File: src/rtl/fifo_arb_pkg.sv
// Shared definitions for the FIFO drain arbiter: FSM encoding and burst length width.
package fifo_arb_pkg;

   localparam logic ARB_IDLE     = 1'b0;
   localparam logic ARB_BURST    = 1'b1;
   localparam int   ARB_LEN_BITS = 8;

   typedef enum logic {
      ST_IDLE  = ARB_IDLE,
      ST_BURST = ARB_BURST
   } arb_state_e;

endpackage

File: src/rtl/fifo_drain_arbiter_rr_select.sv
// Rotating priority encoder: picks the first set request after i_last,
// wrapping modulo NUM_CHN, so the most recently served channel goes last.
module rr_select #(
   parameter int NUM_CHN  = 4,
   parameter int CHN_BITS = 2
) (
   input  logic [NUM_CHN-1:0]  i_req,
   input  logic [CHN_BITS-1:0] i_last,
   output logic                o_any,
   output logic [CHN_BITS-1:0] o_sel
);

   logic [CHN_BITS-1:0] w_idx;

   // Scan offsets from farthest to nearest so the nearest requester wins.
   always_comb begin
      o_any = |i_req;
      o_sel = '0;
      w_idx = '0;
      for (int k = NUM_CHN; k >= 1; k--) begin
         w_idx = CHN_BITS'((int'(i_last) + k) % NUM_CHN);
         if (i_req[w_idx]) begin
            o_sel = w_idx;
         end else begin
            o_sel = o_sel;
         end
      end
   end

endmodule

File: src/rtl/fifo_drain_arbiter.sv
// Round-robin drain of NUM_CHN channel FIFOs into one registered output
// stream with valid/ready backpressure, in bursts of at most MAX_BURST words.
// Optional macro FIFO_ARB_PRIORITY_EN: half-full channels win arbitration.
module fifo_drain_arbiter
   import fifo_arb_pkg::*;
#(
   parameter int NUM_CHN    = 4,
   parameter int CHN_BITS   = 2,
   parameter int DATA_WIDTH = 16,
   parameter int MAX_BURST  = 8
) (
   input  logic                          clk,
   input  logic                          rst,
   input  logic [NUM_CHN-1:0]            chn_nempty,
   input  logic [NUM_CHN-1:0]            chn_half_full,
   input  logic [NUM_CHN*DATA_WIDTH-1:0] chn_data,
   output logic [NUM_CHN-1:0]            chn_re,
   output logic                          dst_valid,
   input  logic                          dst_ready,
   output logic [DATA_WIDTH-1:0]         dst_data,
   output logic [CHN_BITS-1:0]           dst_chn,
   output logic                          dst_last,
   output logic                          burst_done,
   output logic [ARB_LEN_BITS-1:0]       burst_len,
   output logic                          busy
);

   localparam logic [ARB_LEN_BITS-1:0] LAST_CNT = ARB_LEN_BITS'(MAX_BURST - 1);

   arb_state_e              r_state, w_state_nxt;
   logic [CHN_BITS-1:0]     r_last_chn, r_cur, w_sel;
   logic [ARB_LEN_BITS-1:0] r_cnt;
   logic [NUM_CHN-1:0]      w_req;
   logic                    w_any, w_pop, w_end, w_cur_nempty;
   logic [DATA_WIDTH-1:0]   w_chn_word [NUM_CHN];

   for (genvar gi = 0; gi < NUM_CHN; gi++) begin : g_split
      assign w_chn_word[gi] = chn_data[gi*DATA_WIDTH +: DATA_WIDTH];
   end

`ifdef FIFO_ARB_PRIORITY_EN
   logic [NUM_CHN-1:0] w_urgent;
   assign w_urgent = chn_nempty & chn_half_full;
   assign w_req    = (|w_urgent) ? w_urgent : chn_nempty;
`else
   logic w_unused_hf;
   assign w_unused_hf = ^chn_half_full;
   assign w_req       = chn_nempty;
`endif

   rr_select #(
      .NUM_CHN  (NUM_CHN),
      .CHN_BITS (CHN_BITS)
   ) u_rr_select (
      .i_req  (w_req),
      .i_last (r_last_chn),
      .o_any  (w_any),
      .o_sel  (w_sel)
   );

   assign w_cur_nempty = chn_nempty[r_cur];
   assign busy         = (r_state != ST_IDLE) || dst_valid;

   // Next state, pop decision and grant termination.
   always_comb begin
      w_state_nxt = r_state;
      w_pop       = 1'b0;
      w_end       = 1'b0;
      chn_re      = '0;
      case (r_state)
         ST_IDLE: begin
            if (w_any) begin
               w_state_nxt = ST_BURST;
            end else begin
               w_state_nxt = ST_IDLE;
            end
         end
         ST_BURST: begin
            w_pop         = w_cur_nempty && (!dst_valid || dst_ready);
            chn_re[r_cur] = w_pop;
            if (!w_cur_nempty) begin
               w_end       = 1'b1;
               w_state_nxt = ST_IDLE;
            end else if (w_pop && (r_cnt == LAST_CNT)) begin
               w_end       = 1'b1;
               w_state_nxt = ST_IDLE;
            end else begin
               w_state_nxt = ST_BURST;
            end
         end
         default: begin
            w_state_nxt = ST_IDLE;
         end
      endcase
   end

   // Arbitration state: FSM, granted channel, word count and grant-end report.
   always_ff @(posedge clk or posedge rst) begin
      if (rst) begin
         r_state    <= ST_IDLE;
         r_last_chn <= CHN_BITS'(NUM_CHN - 1);
         r_cur      <= '0;
         r_cnt      <= '0;
         burst_done <= 1'b0;
         burst_len  <= '0;
      end else begin
         r_state    <= w_state_nxt;
         burst_done <= w_end;
         if ((r_state == ST_IDLE) && w_any) begin
            r_cur <= w_sel;
            r_cnt <= '0;
         end else if (w_pop) begin
            r_cnt <= r_cnt + ARB_LEN_BITS'(1);
         end else begin
            r_cnt <= r_cnt;
         end
         if (w_end) begin
            r_last_chn <= r_cur;
            burst_len  <= w_pop ? (r_cnt + ARB_LEN_BITS'(1)) : r_cnt;
         end else begin
            burst_len  <= '0;
         end
      end
   end

   // One-deep output register: load on pop, drain on ready, hold otherwise.
   always_ff @(posedge clk or posedge rst) begin
      if (rst) begin
         dst_valid <= 1'b0;
         dst_data  <= '0;
         dst_chn   <= '0;
         dst_last  <= 1'b0;
      end else if (w_pop) begin
         dst_valid <= 1'b1;
         dst_data  <= w_chn_word[r_cur];
         dst_chn   <= r_cur;
         dst_last  <= (r_cnt == LAST_CNT);
      end else if (dst_ready) begin
         dst_valid <= 1'b0;
      end else begin
         dst_valid <= dst_valid;
      end
   end

endmodule

File: config.mk
export PLATFORM = ihp-sg13g2
export DESIGN_NAME = fifo_drain_arbiter
export DESIGN_NICKNAME = d
export VERILOG_FILES = /design/src/rtl/fifo_arb_pkg.sv /design/src/rtl/fifo_drain_arbiter_rr_select.sv /design/src/rtl/fifo_drain_arbiter.sv
export SDC_FILE = /design/constraint.sdc
export NUM_CORES = 1
export LEC_CHECK = 0
export BUFFER_PORTS_ARGS = -buffer_cell sg13g2_buf_2
export CAP_MARGIN = 20
export CORE_MARGIN = 25
export CORE_UTILIZATION = 25
export CTS_CLUSTER_SIZE = 7
export DETAILED_ROUTE_END_ITERATION = 10
export PLACE_DENSITY = 0.51
export RECOVER_POWER = 50
export REMOVE_ABC_BUFFERS = 1
export SLEW_MARGIN = 20
export SYNTH_ARGS = -nofsm -noshare
export SYNTH_HDL_FRONTEND = slang
export SYNTH_HIERARCHICAL = 1
export SYNTH_SLANG_ARGS = --single-unit
File: constraint.sdc
create_clock -name clk -period 1.2 [get_ports clk]
set_input_delay 0 -clock clk [delete_from_list [all_inputs] [get_ports clk]]
set_output_delay 0 -clock clk [all_outputs]
set_load 0.01 [all_outputs]
==> Word level (Yosys, flattened, before mapping) <==
Cells that the tools add are included.
{ "classes": {"n_addsub": 5, "order_cmp": 7, "eq_ne": 1, "muxes": 33, "bitwise_logic": 3, "reduce_logical": 9} }
{ "ops": {"columns": ["op", "count"], "rows": [
  ["$bmux 16 s2", 1],
  ["$mux 16", 2],
  ["$mux 8", 3],
  ["$lt 2x3->1 const B", 5],
  ["$mux 1", 15],
  ["$bmux 1 s2", 5],
  ["$add 8x1->8 const B", 1],
  ["$eq 8x3->1 const B", 1],
  ["$mux 2", 4],
  ["$add 2x1->2 const B", 2],
  ["$add 2x2->2 const B", 2],
  ["$and 4x4->4", 1],
  ["$logic_and 1x1->1", 4],
  ["$mux 4", 1],
  ["$reduce_or 4->1", 1],
  ["$ge 3x3->1 const B", 1],
  ["$not 2->3", 1],
  ["$demux 1 s2", 1],
  ["$ge 2x1->1 const B", 1],
  ["$logic_or 1x1->1", 2],
  ["$pmux 1 s2", 1],
  ["$reduce_bool 2->1", 1],
  ["$logic_not 1->1", 1],
  ["$not 1->1", 1]
]} }
{ "word_totals": {"regBits": 42, "input_bits": 75, "out_inout_bits": 34, "word_cells": 68} }

==> Depth between registers and ports, before layout <==
Gate-level depths: netlist of run 1.
{ "depth": {"depth_word": 8, "depth_mapped": 7, "mapped_depth_nobuf": 6} }

==> By module <==
The synthesis of run 1 kept the hierarchy.
{ "modules_own_cells": {"columns": ["module", "instances", "cells_per_inst", "area_per_inst_um2", "seq_area_each_um2"], "rows": [
  ["fifo_drain_arbiter", 1, 169, 3926.4, 2057.5],
  ["rr_select", 1, 15, 141.5, 0.0]
]} }

==> Least setup slack after synthesis of run 1 <==
OpenSTA, ideal clock, no wires.
{ "synth_timing": {"path_type": "reg-to-reg", "start": "register r_cur[0]", "end": "register dst_data[10]", "setup_time_ps": 122, "t_arrival_ps": 947, "t_required_ps": 1078, "path_slack_ps": 131, "path_stages_with_launch": 6, "n_path_buf": 2, "synth_period_minus_slack_ps": 1069, "path_cell_list": "dfrbpq_1 mux4_1 nand3_1 buf_2 buf_2 mux2_1"} }
{ "synth_via": {"elab_chain_cells": 4, "elab_cells_between_ends": 8, "cone_classes": "mux: 6; bitwise: 1; reduce/logical: 1"} }
{ "synth_lines": {"columns": ["item", "line_no", "rtl"], "rows": [
  ["start: declaration", "fifo_drain_arbiter.sv:31", "logic [CHN_BITS-1:0] r_last_chn, r_cur, w_sel;"],
  ["start signal: assignment", "fifo_drain_arbiter.sv:110", "r_cur <= w_sel;"],
  ["$bmux 1 s2 or $not 2->3 (tied branches)", "fifo_drain_arbiter.sv:61, fifo_drain_arbiter.sv:135", null],
  ["$mux 1 (not written as such) or $bmux 16 s2 (tied branches)", "fifo_drain_arbiter.sv:61, fifo_drain_arbiter.sv:135", null],
  ["$logic_and 1x1->1 or $mux 16 (tied branches)", "fifo_drain_arbiter.sv:79, fifo_drain_arbiter.sv:135", null],
  ["$mux 1 or $mux 16 (tied branches)", "fifo_drain_arbiter.sv:70, fifo_drain_arbiter.sv:135", null],
  ["end signal: assignment", "fifo_drain_arbiter.sv:135", "dst_data <= w_chn_word[r_cur];"],
  ["end: declaration", "fifo_drain_arbiter.sv:20", "output logic [DATA_WIDTH-1:0] dst_data,"]
]} }
Several ways; a longest one is shown, not always the timed one. The select of a mux whose other input is x is not followed.
A chain may end at the register's enable or synchronous reset.

==> Worst setup path after layout of run 1 <==
{ "layout_timing": {"start": "register r_cur[0]", "end": "register dst_data[8]"} }
The elaborated chain is that of the path after synthesis.

==> flow_summary.toml, run 1 <==
[run_status]
outcome = "finished, final reports clean"

[drt]
dr.pass1.iters = 4
metal2_length_um = 5490
vias = 1830
wl_metal4_um = 113
drc = 0
drtIter0Drc = 93
detail_route.vias_per_cell = 5.72
wirelength_um = 10300
drt-wirelength-per-cell_um = 32.2
metal3_length_um = 4690
final_antenna_net_count = 0

[worst_setup_path]
critPathLaunchType = "register"
cp_cell_sequence = "mux4_1, nand3_1, buf_4, buf_4, mux2_1"
path_max_fanout = 7
crit_slowest_cell = "mux4_1"
worst-endpoint-arrival_ps = 1210
reg2regPathDepth = 5
crit_required_ps = 1320
crit_type = "register to register"
path_common_cell = "buf_4"
end_kind = "register"
critPathMaxStageDelay_ps = 250

[global_routing]
grtUsageTotal = 0.0451
first_global_vias = 2079
grt_pass1_wl_um = 15300
grt_max_degree = 9
grt-ovfl-total = 0
antenna_found_initial = 0

[timing]
rsz0062_at_grt = "no"
clock.fmax_ghz = 0.910
tightest_slew_ps = 230
skew_ps = 4.69
layout_min_cycle_time_ps = 1100
maxSlewViolCount = 0
tns_ps = 0
finalCritPeriodShare = 0.915
whs_ps = 35.9
drv_fanout = 0
setup_viol = 0
max_slew_margin = 0.908
finalHoldViolations = 0

[layout]
drive_above_1_share = 0.344
final_cells = 320
final_common_cell = "buf_2"
area_growth_pct = 30.4
diodes = 0
most-common-layout-cells = "96 x buf_2, 42 x dfrbpq_1, 33 x buf_1, 21 x mux2_1, 17 x mux4_1"
utilization = 0.336
nets = 391
fillers = 1058

[min_path]
hold_path_class = "primary input to register"
hold-path-cell-count = 3

[placed_design]
dp_hpwl_um = 8610
place_congestion = 0.571
port_buffers = 104
placed_cells = 303

[power]
powerDensity_nw_per_um2 = 1070
total_power_uw = 5700
p_leak_uw = 0.680
ir_worst_vdd_uv = 12600

[die]
die_area_um2 = 31500
core_area_um2 = 15800
dieWidth_um = 178
start_util = 0.257
io_pins = 109
std_cell_rows = 33
nWellTaps = 0
dieHeight_um = 178

[clock_network]
clock_latency_ps = 230
cts_max_level = 3
cts_buffer_depth = 2
clockRootBuffer = "buf_4"
cts.sinks = 42
numCtsBuffers = 9
cts_tree = "done"
clk_pin_slew_ps = 40

[synthesis]
ys_types = 26
synth-seq-cells = 42
postSynthCellCount = 184
yosysWarningCount = 4
avgSynthCellArea_um2 = 22.1
netlist_area_um2 = 4070
seq_area_frac_synth = 0.506

[job]
maxCapViolCount = 0
worst paths after layout:
path,from,endpoint,slack [ps]
min in group asynchronous,rst,r_cnt[6],200
max in group asynchronous,rst,r_cur[1],700
worst min register to register,dst_chn[1],dst_chn[1],290
worst min-delay path,dst_ready,dst_valid,40
worst max register to register,r_cur[0],dst_data[8],100
worst max-delay path,r_cur[0],dst_data[8],100
synthesized netlist by cell type (all sizes together):
library cell	count	area (µm²)
a22oi	1	10.8
or3	4	50.8
mux2	21	381
or2	1	9.07
and3	1	12.7
nand4	5	54.4
and4	5	72.6
a21o	3	38.1
nor3	1	9.07
nor2b	6	54.4
dfrbpq	42	2060
or4	1	14.5
xor2	4	58.1
nor2	10	72.6
nand2b	2	18.1
buf	13	127
a21oi	14	127
mux4	17	648
nand3	3	27.2
and2	4	36.3
nand2	8	58.1
inv	9	49.0
o21ai	9	81.6
routing by layer:
metal | part of all wire | track usage | vias up
Metal5 | 0 | 0 | -
Metal4 | 0.011 | 0 | 0
Metal3 | 0.46 | 0.0720 | 10
Metal2 | 0.53 | 0.113 | 829
Metal1 | - | - | 991
registers in the layout (all words and copies together) (netlist names):
signal	cells
r_cur	2
dst_data	16
r_cnt	8
burst_done	1
dst_chn	2
dst_last	1
r_last_chn	2
burst_len	8
dst_valid	1
r_state	1
what timing repair did:
action	4_1_cts	5_1_grt
resized for setup	3	5
endpoints found under the setup margin	3	23
setup buffers	0	2
hold endpoints to repair	0	0
hold buffers	0	0
power breakdown:
group / switching, µW / internal (µW) / total, µW
Clock: 308 / 290 / 598
Sequential: 160 / 2550 / 2710
Combinational: 1000 / 1390 / 2390
Total: 1470 / 4230 / 5700
critical path, delay by kind of cell (launching register included):
family        cells  cell delay, ps
mux               2             410
buf+inv           2             270
flops             1             210
simple gates      1              90
per-stage QoR:
step / setup slack, ps / cell area (µm²)
2_1_floorplan: -1090 / 3940
3_3_place_gp: 58.5 / 5140
3_5_place_dp: 18.6 / 5140
4_1_cts: 21.8 / 5310
5_1_grt: 9.88 / 5310
6_report: 101 / 5310
layout make-up:
class / instances / area, µm² / share of cell area
Sequential cell: 42 / 2060 / 0.388
Multi-Input combinational cell: 120 / 1830 / 0.346
Inverter: 9 / 49.0 / 0.00923
Clock buffer: 9 / 131 / 0.0246
Timing Repair Buffer: 134 / 1200 / 0.226
Clock inverter: 6 / 32.7 / 0.00616
logic make-up (layout without fill, tap and decap cells):
| group | after synthesis | count (layout) | synth area share |
|---|---|---|---|
| simple gates | 51 | 51 | 0.120 |
| compound gates | 27 | 27 | 0.0633 |
| buf+inv | 22 | 158 | 0.0433 |
| flops | 42 | 42 | 0.506 |
| xor+xnor | 4 | 4 | 0.0143 |
| mux | 38 | 38 | 0.253 |
Note: power is estimated with default switching activity, not from simulation.
==> inputs of run 2 (changes only) <==
--- a/config.mk
+++ b/config.mk
@@ -7,5 +7,4 @@
 export LEC_CHECK = 0
 export BUFFER_PORTS_ARGS = -buffer_cell sg13g2_buf_2
-export CAP_MARGIN = 20
 export CORE_MARGIN = 25
 export CORE_UTILIZATION = 25
==> constraint.sdc (replaced) <==
create_clock -name clk -period 1.2 [get_ports clk]
set_input_delay 0.12 -clock clk [delete_from_list [all_inputs] [get_ports clk]]
set_output_delay 0.12 -clock clk [all_outputs]
set_load 0.01 [all_outputs]
==> run 2 against run 1 <==
  * Register-to-register slack got worse by 40 ps
  * Clock power increased by 3%
  * Critical path depth is the same
  * Die area did not move
  * Worst hold slack better by 190 ps
  * Sequential share of layout area fell by 0.58 points
  * First-iteration DRC count grew 13%
  * Sequential power about the same
  * Final area up 1.6%
  * Routed wire length increased by 2.6%
  * Fmax down 4.6%
  * Flip-flop and latch count unchanged
  * Critical endpoint is now chn_re[3]
==> flow_summary.toml, run 2 (same netlist as run 1, synthesis figures left out) <==
[clock_network]
clockRootBuffer = "buf_4"
cts_max_level = 3
numCtsBuffers = 9
cts_buffer_depth = 2
cts_tree = "done"
clk_pin_slew_ps = 40
clock_latency_ps = 230
cts.sinks = 42

[worst_setup_path]
crit_buf_inv = 2
crit_type = "register to output port"
cp_cell_sequence = "buf_8, mux2_1, and4_1, and2_1, buf_2"
worst-endpoint-arrival_ps = 1030
path_max_fanout = 7
crit_family = "simple AND/OR/NAND/NOR gates"
critPathMaxStageDelay_ps = 200
crit_required_ps = 1080
crit_slowest_cell = "dfrbpq_2"
end_kind = "output port"
critPathLaunchType = "register"

[layout]
final_cells = 328
fin_area_um2 = 5390
largest-register = "dst_data"
nets = 399
top_regs = "dst_data (16), burst_len (8), r_cnt (8)"
most-common-layout-cells = "96 x buf_2, 41 x dfrbpq_1, 40 x buf_1, 21 x mux2_1, 17 x mux4_1"
drive_above_1_share = 0.348
diodes = 0
final_common_cell = "buf_2"
area_growth_pct = 32.5
fillers = 1057
largest_reg_flops = 16

[drt]
dr.pass1.iters = 4
drc = 0
vias = 1856
drtIter0Drc = 105
drt-wirelength-per-cell_um = 32.2
final_antenna_net_count = 0
detail_route.vias_per_cell = 5.66
wirelength_um = 10600

[placed_design]
placed_cells = 309
place_congestion = 0.572
dp_hpwl_um = 8730
port_buffers = 104
dp_slack_ps = 46.2
place_area_um2 = 5160

[die]
nWellTaps = 0
io_pins = 109
dieWidth_um = 178
core_area_um2 = 15800
die_area_um2 = 31500
dieHeight_um = 178
start_util = 0.257
std_cell_rows = 33

[timing]
skew_ps = 2.40
tightest_slew_ps = 230
max_slew_margin = 0.908
drv_fanout = 0
layout_min_cycle_time_ps = 1150
tns_ps = 0
setup_ws_ps = 49.0
setup_viol = 0
clock.fmax_ghz = 0.869
finalHoldViolations = 0
maxSlewViolCount = 0
rsz0062_at_grt = "yes"
finalCritPeriodShare = 0.959

[global_routing]
first_global_vias = 2018
grt_pass1_wl_um = 15200
grtUsageTotal = 0.0455
grt_max_degree = 9
antenna_found_initial = 0
grt-ovfl-total = 0

[power]
p_leak_uw = 0.675
powerDensity_nw_per_um2 = 1070
ir_worst_vdd_uv = 16800

[min_path]
hold_path_class = "primary input to register"

[run_status]
outcome = "finished, final reports clean"

[job]
maxCapViolCount = 0
[run 2: where the power goes]
group / internal [µW] / switching (µW)
clock: 290 / 325
combinational: 1410 / 1010
sequential: 2560 / 163
[run 2: worst register-to-register path, stage delays in order (launching register included)]
cell	delay (ps)
dfrbpq_1	190
mux4_1	270
nand3_1	170
buf_4	140
or3_1	160
a21oi_1	80
[run 2: timing repair]
action,CTS,global route
hold buffers,0,0
resized for setup,4,10
endpoints found under the setup margin,4,27
setup buffers,0,4
pin swaps,0,4
[run 2: metrics by stage]
step / hold slack (ps) / total power (µW) / util
2_1_floorplan: 284 / 4280 / -
3_3_place_gp: 274 / 5120 / 0.326
3_5_place_dp: 278 / 5120 / 0.326
4_1_cts: 203 / 5770 / 0.337
5_1_grt: 202 / 6120 / 0.341
6_report: 228 / 5760 / 0.341
[run 2: area by class of cell]
| cell class | count | area, µm² | share of cell area |
|---|---|---|---|
| clock inverters | 6 | 32.7 | 0.00606 |
| flip-flops and latches | 42 | 2060 | 0.382 |
| clock buffers | 9 | 131 | 0.0242 |
| multi-input cells | 120 | 1840 | 0.342 |
| repair buffers | 142 | 1280 | 0.237 |
| inverters | 9 | 49.0 | 0.00909 |
[run 2: worst paths after layout]
| check | cells past startpoint | to | slack (ps) | startpoint |
|---|---|---|---|---|
| max | 5 | chn_re[3] | 50 | r_cur[1] |
| min | 3 | dst_data[5] | 230 | chn_data[37] |
| max reg2reg | 5 | burst_len[5] | 60 | r_cur[0] |
| min reg2reg | 2 | dst_chn[1] | 290 | dst_chn[1] |
| max in group asynchronous | 3 | burst_len[2] | 700 | rst |
| min in group asynchronous | 3 | dst_data[3] | 300 | rst |
[run 2: routing by layer]
metal,global-route usage,vias up,share of wire,wire [µm]
Metal1,-,1008,-,-
Metal2,0.116,842,0.55,5810
Metal3,0.0712,6,0.45,4740
Metal4,0,0,0.00076,8
Metal5,0,-,0,0
==> inputs of run 3 (changes only) <==
CORE_MARGIN = 18   (was 25)
clock period = 1.1 ns   (was 1.2 ns; I/O delays follow)
==> run 3 against run 2 <==
  * The run now ends with negative setup slack unresolved
  * Critical path depth unchanged
  * Register-to-register slack got worse by 40 ps
  * Worst hold slack got worse by 44 ps
  * Sequential share of layout area decreased by 1.6 points
  * Utilization increased by 1.4 points
  * Sequential power increased by 9.2%
  * Combinational power increased by 20%
  * Power increased by 14%
  * Global-route usage increased by 0.40 points
  * Worst setup slack got worse by 78 ps
  * Clock power increased by 10%
  * Non-clock buffer count increased by 17
  * Largest cell class unchanged
  * Highest routed layer unchanged
==> flow_summary.toml, run 3 (same netlist as run 1, synthesis figures left out) <==
[placed_design]
dp_slack_ps = -11.7
dp_hpwl_um = 7960
port_buffers = 104
place_area_um2 = 5310
place_congestion = 0.500
placed_cells = 320

[die]
dieWidth_um = 164
start_util = 0.256
dieHeight_um = 164
io_pins = 109
core_area_um2 = 15900
die_area_um2 = 26800
std_cell_rows = 33
nWellTaps = 0

[timing]
max_slew_margin = 0.889
skew_ps = 4.53
drv_fanout = 0
finalCritPeriodShare = 1.03
layout_min_cycle_time_ps = 1130
setup_viol = 2
maxSlewViolCount = 0
setup_ws_ps = -29.2
finalHoldViolations = 0
clock.fmax_ghz = 0.886
tightest_slew_ps = 278
rsz0062_at_grt = "yes"

[layout]
final_cells = 345
drive_above_1_share = 0.397
top_regs = "dst_data (16), burst_len (8), r_cnt (8)"
final_common_cell = "buf_2"
largest_reg_flops = 16
area_growth_pct = 38.4
utilization = 0.355
nets = 416
largest-register = "dst_data"
fin_area_um2 = 5630
most-common-layout-cells = "111 x buf_2, 39 x dfrbpq_1, 38 x buf_1, 21 x mux2_1, 17 x mux4_1"
diodes = 0

[worst_setup_path]
path_max_fanout = 4
crit_family = "simple AND/OR/NAND/NOR gates"
reg2reg_to = "r_cnt[2]"
critPathMaxStageDelay_ps = 210
crit_buf_inv = 2
crit_type = "register to output port"
crit_slowest_cell = "dfrbpq_2"
worst-endpoint-arrival_ps = 1020
timing.rr.start = "r_cur[1]"
reg2regPathDepth = 7
cp_cell_sequence = "buf_16, mux2_1, and4_1, and2_1, buf_2"
critPathLaunchType = "register"
crit_required_ps = 990
reg2reg_slack_ps = 20
end_kind = "output port"

[clock_network]
clock_latency_ps = 230
cts_max_level = 3
clk_pin_slew_ps = 50
cts_tree = "done"
cts.sinks = 42
numCtsBuffers = 9
clockRootBuffer = "buf_4"
holdBufCountCts = 0
cts_buffer_depth = 2

[power]
ir_worst_vdd_uv = 6140
p_leak_uw = 0.667
powerDensity_nw_per_um2 = 1160

[global_routing]
first_global_vias = 2079
grtUsageTotal = 0.0494
grt_max_degree = 9
antenna_found_initial = 0
grt-ovfl-total = 0
grt_pass1_wl_um = 14300

[run_status]
outcome = "complete, but fails checks"
violations = "negative setup slack"

[drt]
drt-wirelength-per-cell_um = 28.1
detail_route.vias_per_cell = 5.48
final_antenna_net_count = 0
wirelength_um = 9700
drtIter0Drc = 72
vias = 1892
drc = 0
dr.pass1.iters = 4

[job]
maxCapViolCount = 0

[min_path]
hold_path_class = "primary input to asynchronous set/reset pin"
## run 3: cell types whose count changed in the layout (fill, tap and decap cells not counted), sizes merged
| cell | change |
|---|---|
| buf | +17 |
## run 3: where the power goes
part           internal, µW  switching, µW
clock network           317            361
logic                  1770           1140
registers              2790            176
total                  4880           1680
## run 3: what timing repair did
action                     4_1_cts  5_1_grt
pin swaps                        2        5
resized for setup               11       14
setup buffers                    6        4
setup endpoints to repair       10       34
## run 3: how the worst max path moves through the flow
stage	startpoint	endpoint	slack (ps)	cells past startpoint
final	r_cur[1]	chn_re[3]	-30	5
after global routing	r_cur[1]	chn_re[1]	-100	5
after CTS	r_state	chn_re[0]	-30	3
after detailed placement	r_cur[0]	dst_data[9]	-10	4
after global placement	r_cur[0]	dst_data[9]	20	4
after floorplan	r_cur[1]	burst_len[5]	-1190	4
## run 3: routing by layer
layer / routed length [µm] / GRT usage / vias up
Metal1: - / - / 1047
Metal2: 5610 / 0.129 / 839
Metal3: 4060 / 0.0746 / 6
Metal4: 23 / 0 / 0
Metal5: 0 / 0 / -
## run 3: layout make-up
class	instances	area, µm²
fill	1050	10200
sequential	42	2060
multi-input combinational	120	1850
timing repair buffer	159	1500
clock buffer	9	131
inverter	9	50.8
clock inverter	6	32.7
## run 3: per-stage QoR
step / hold WS [ps] / total power (µW) / TNS (ps)
2_1_floorplan: 277 / 4670 / -36040
6_report: 184 / 6550 / -57.1
3_5_place_dp: 276 / 5690 / -21.3
4_1_cts: 193 / 6530 / -94.8
5_1_grt: 182 / 6950 / -697
3_3_place_gp: 276 / 5680 / 0
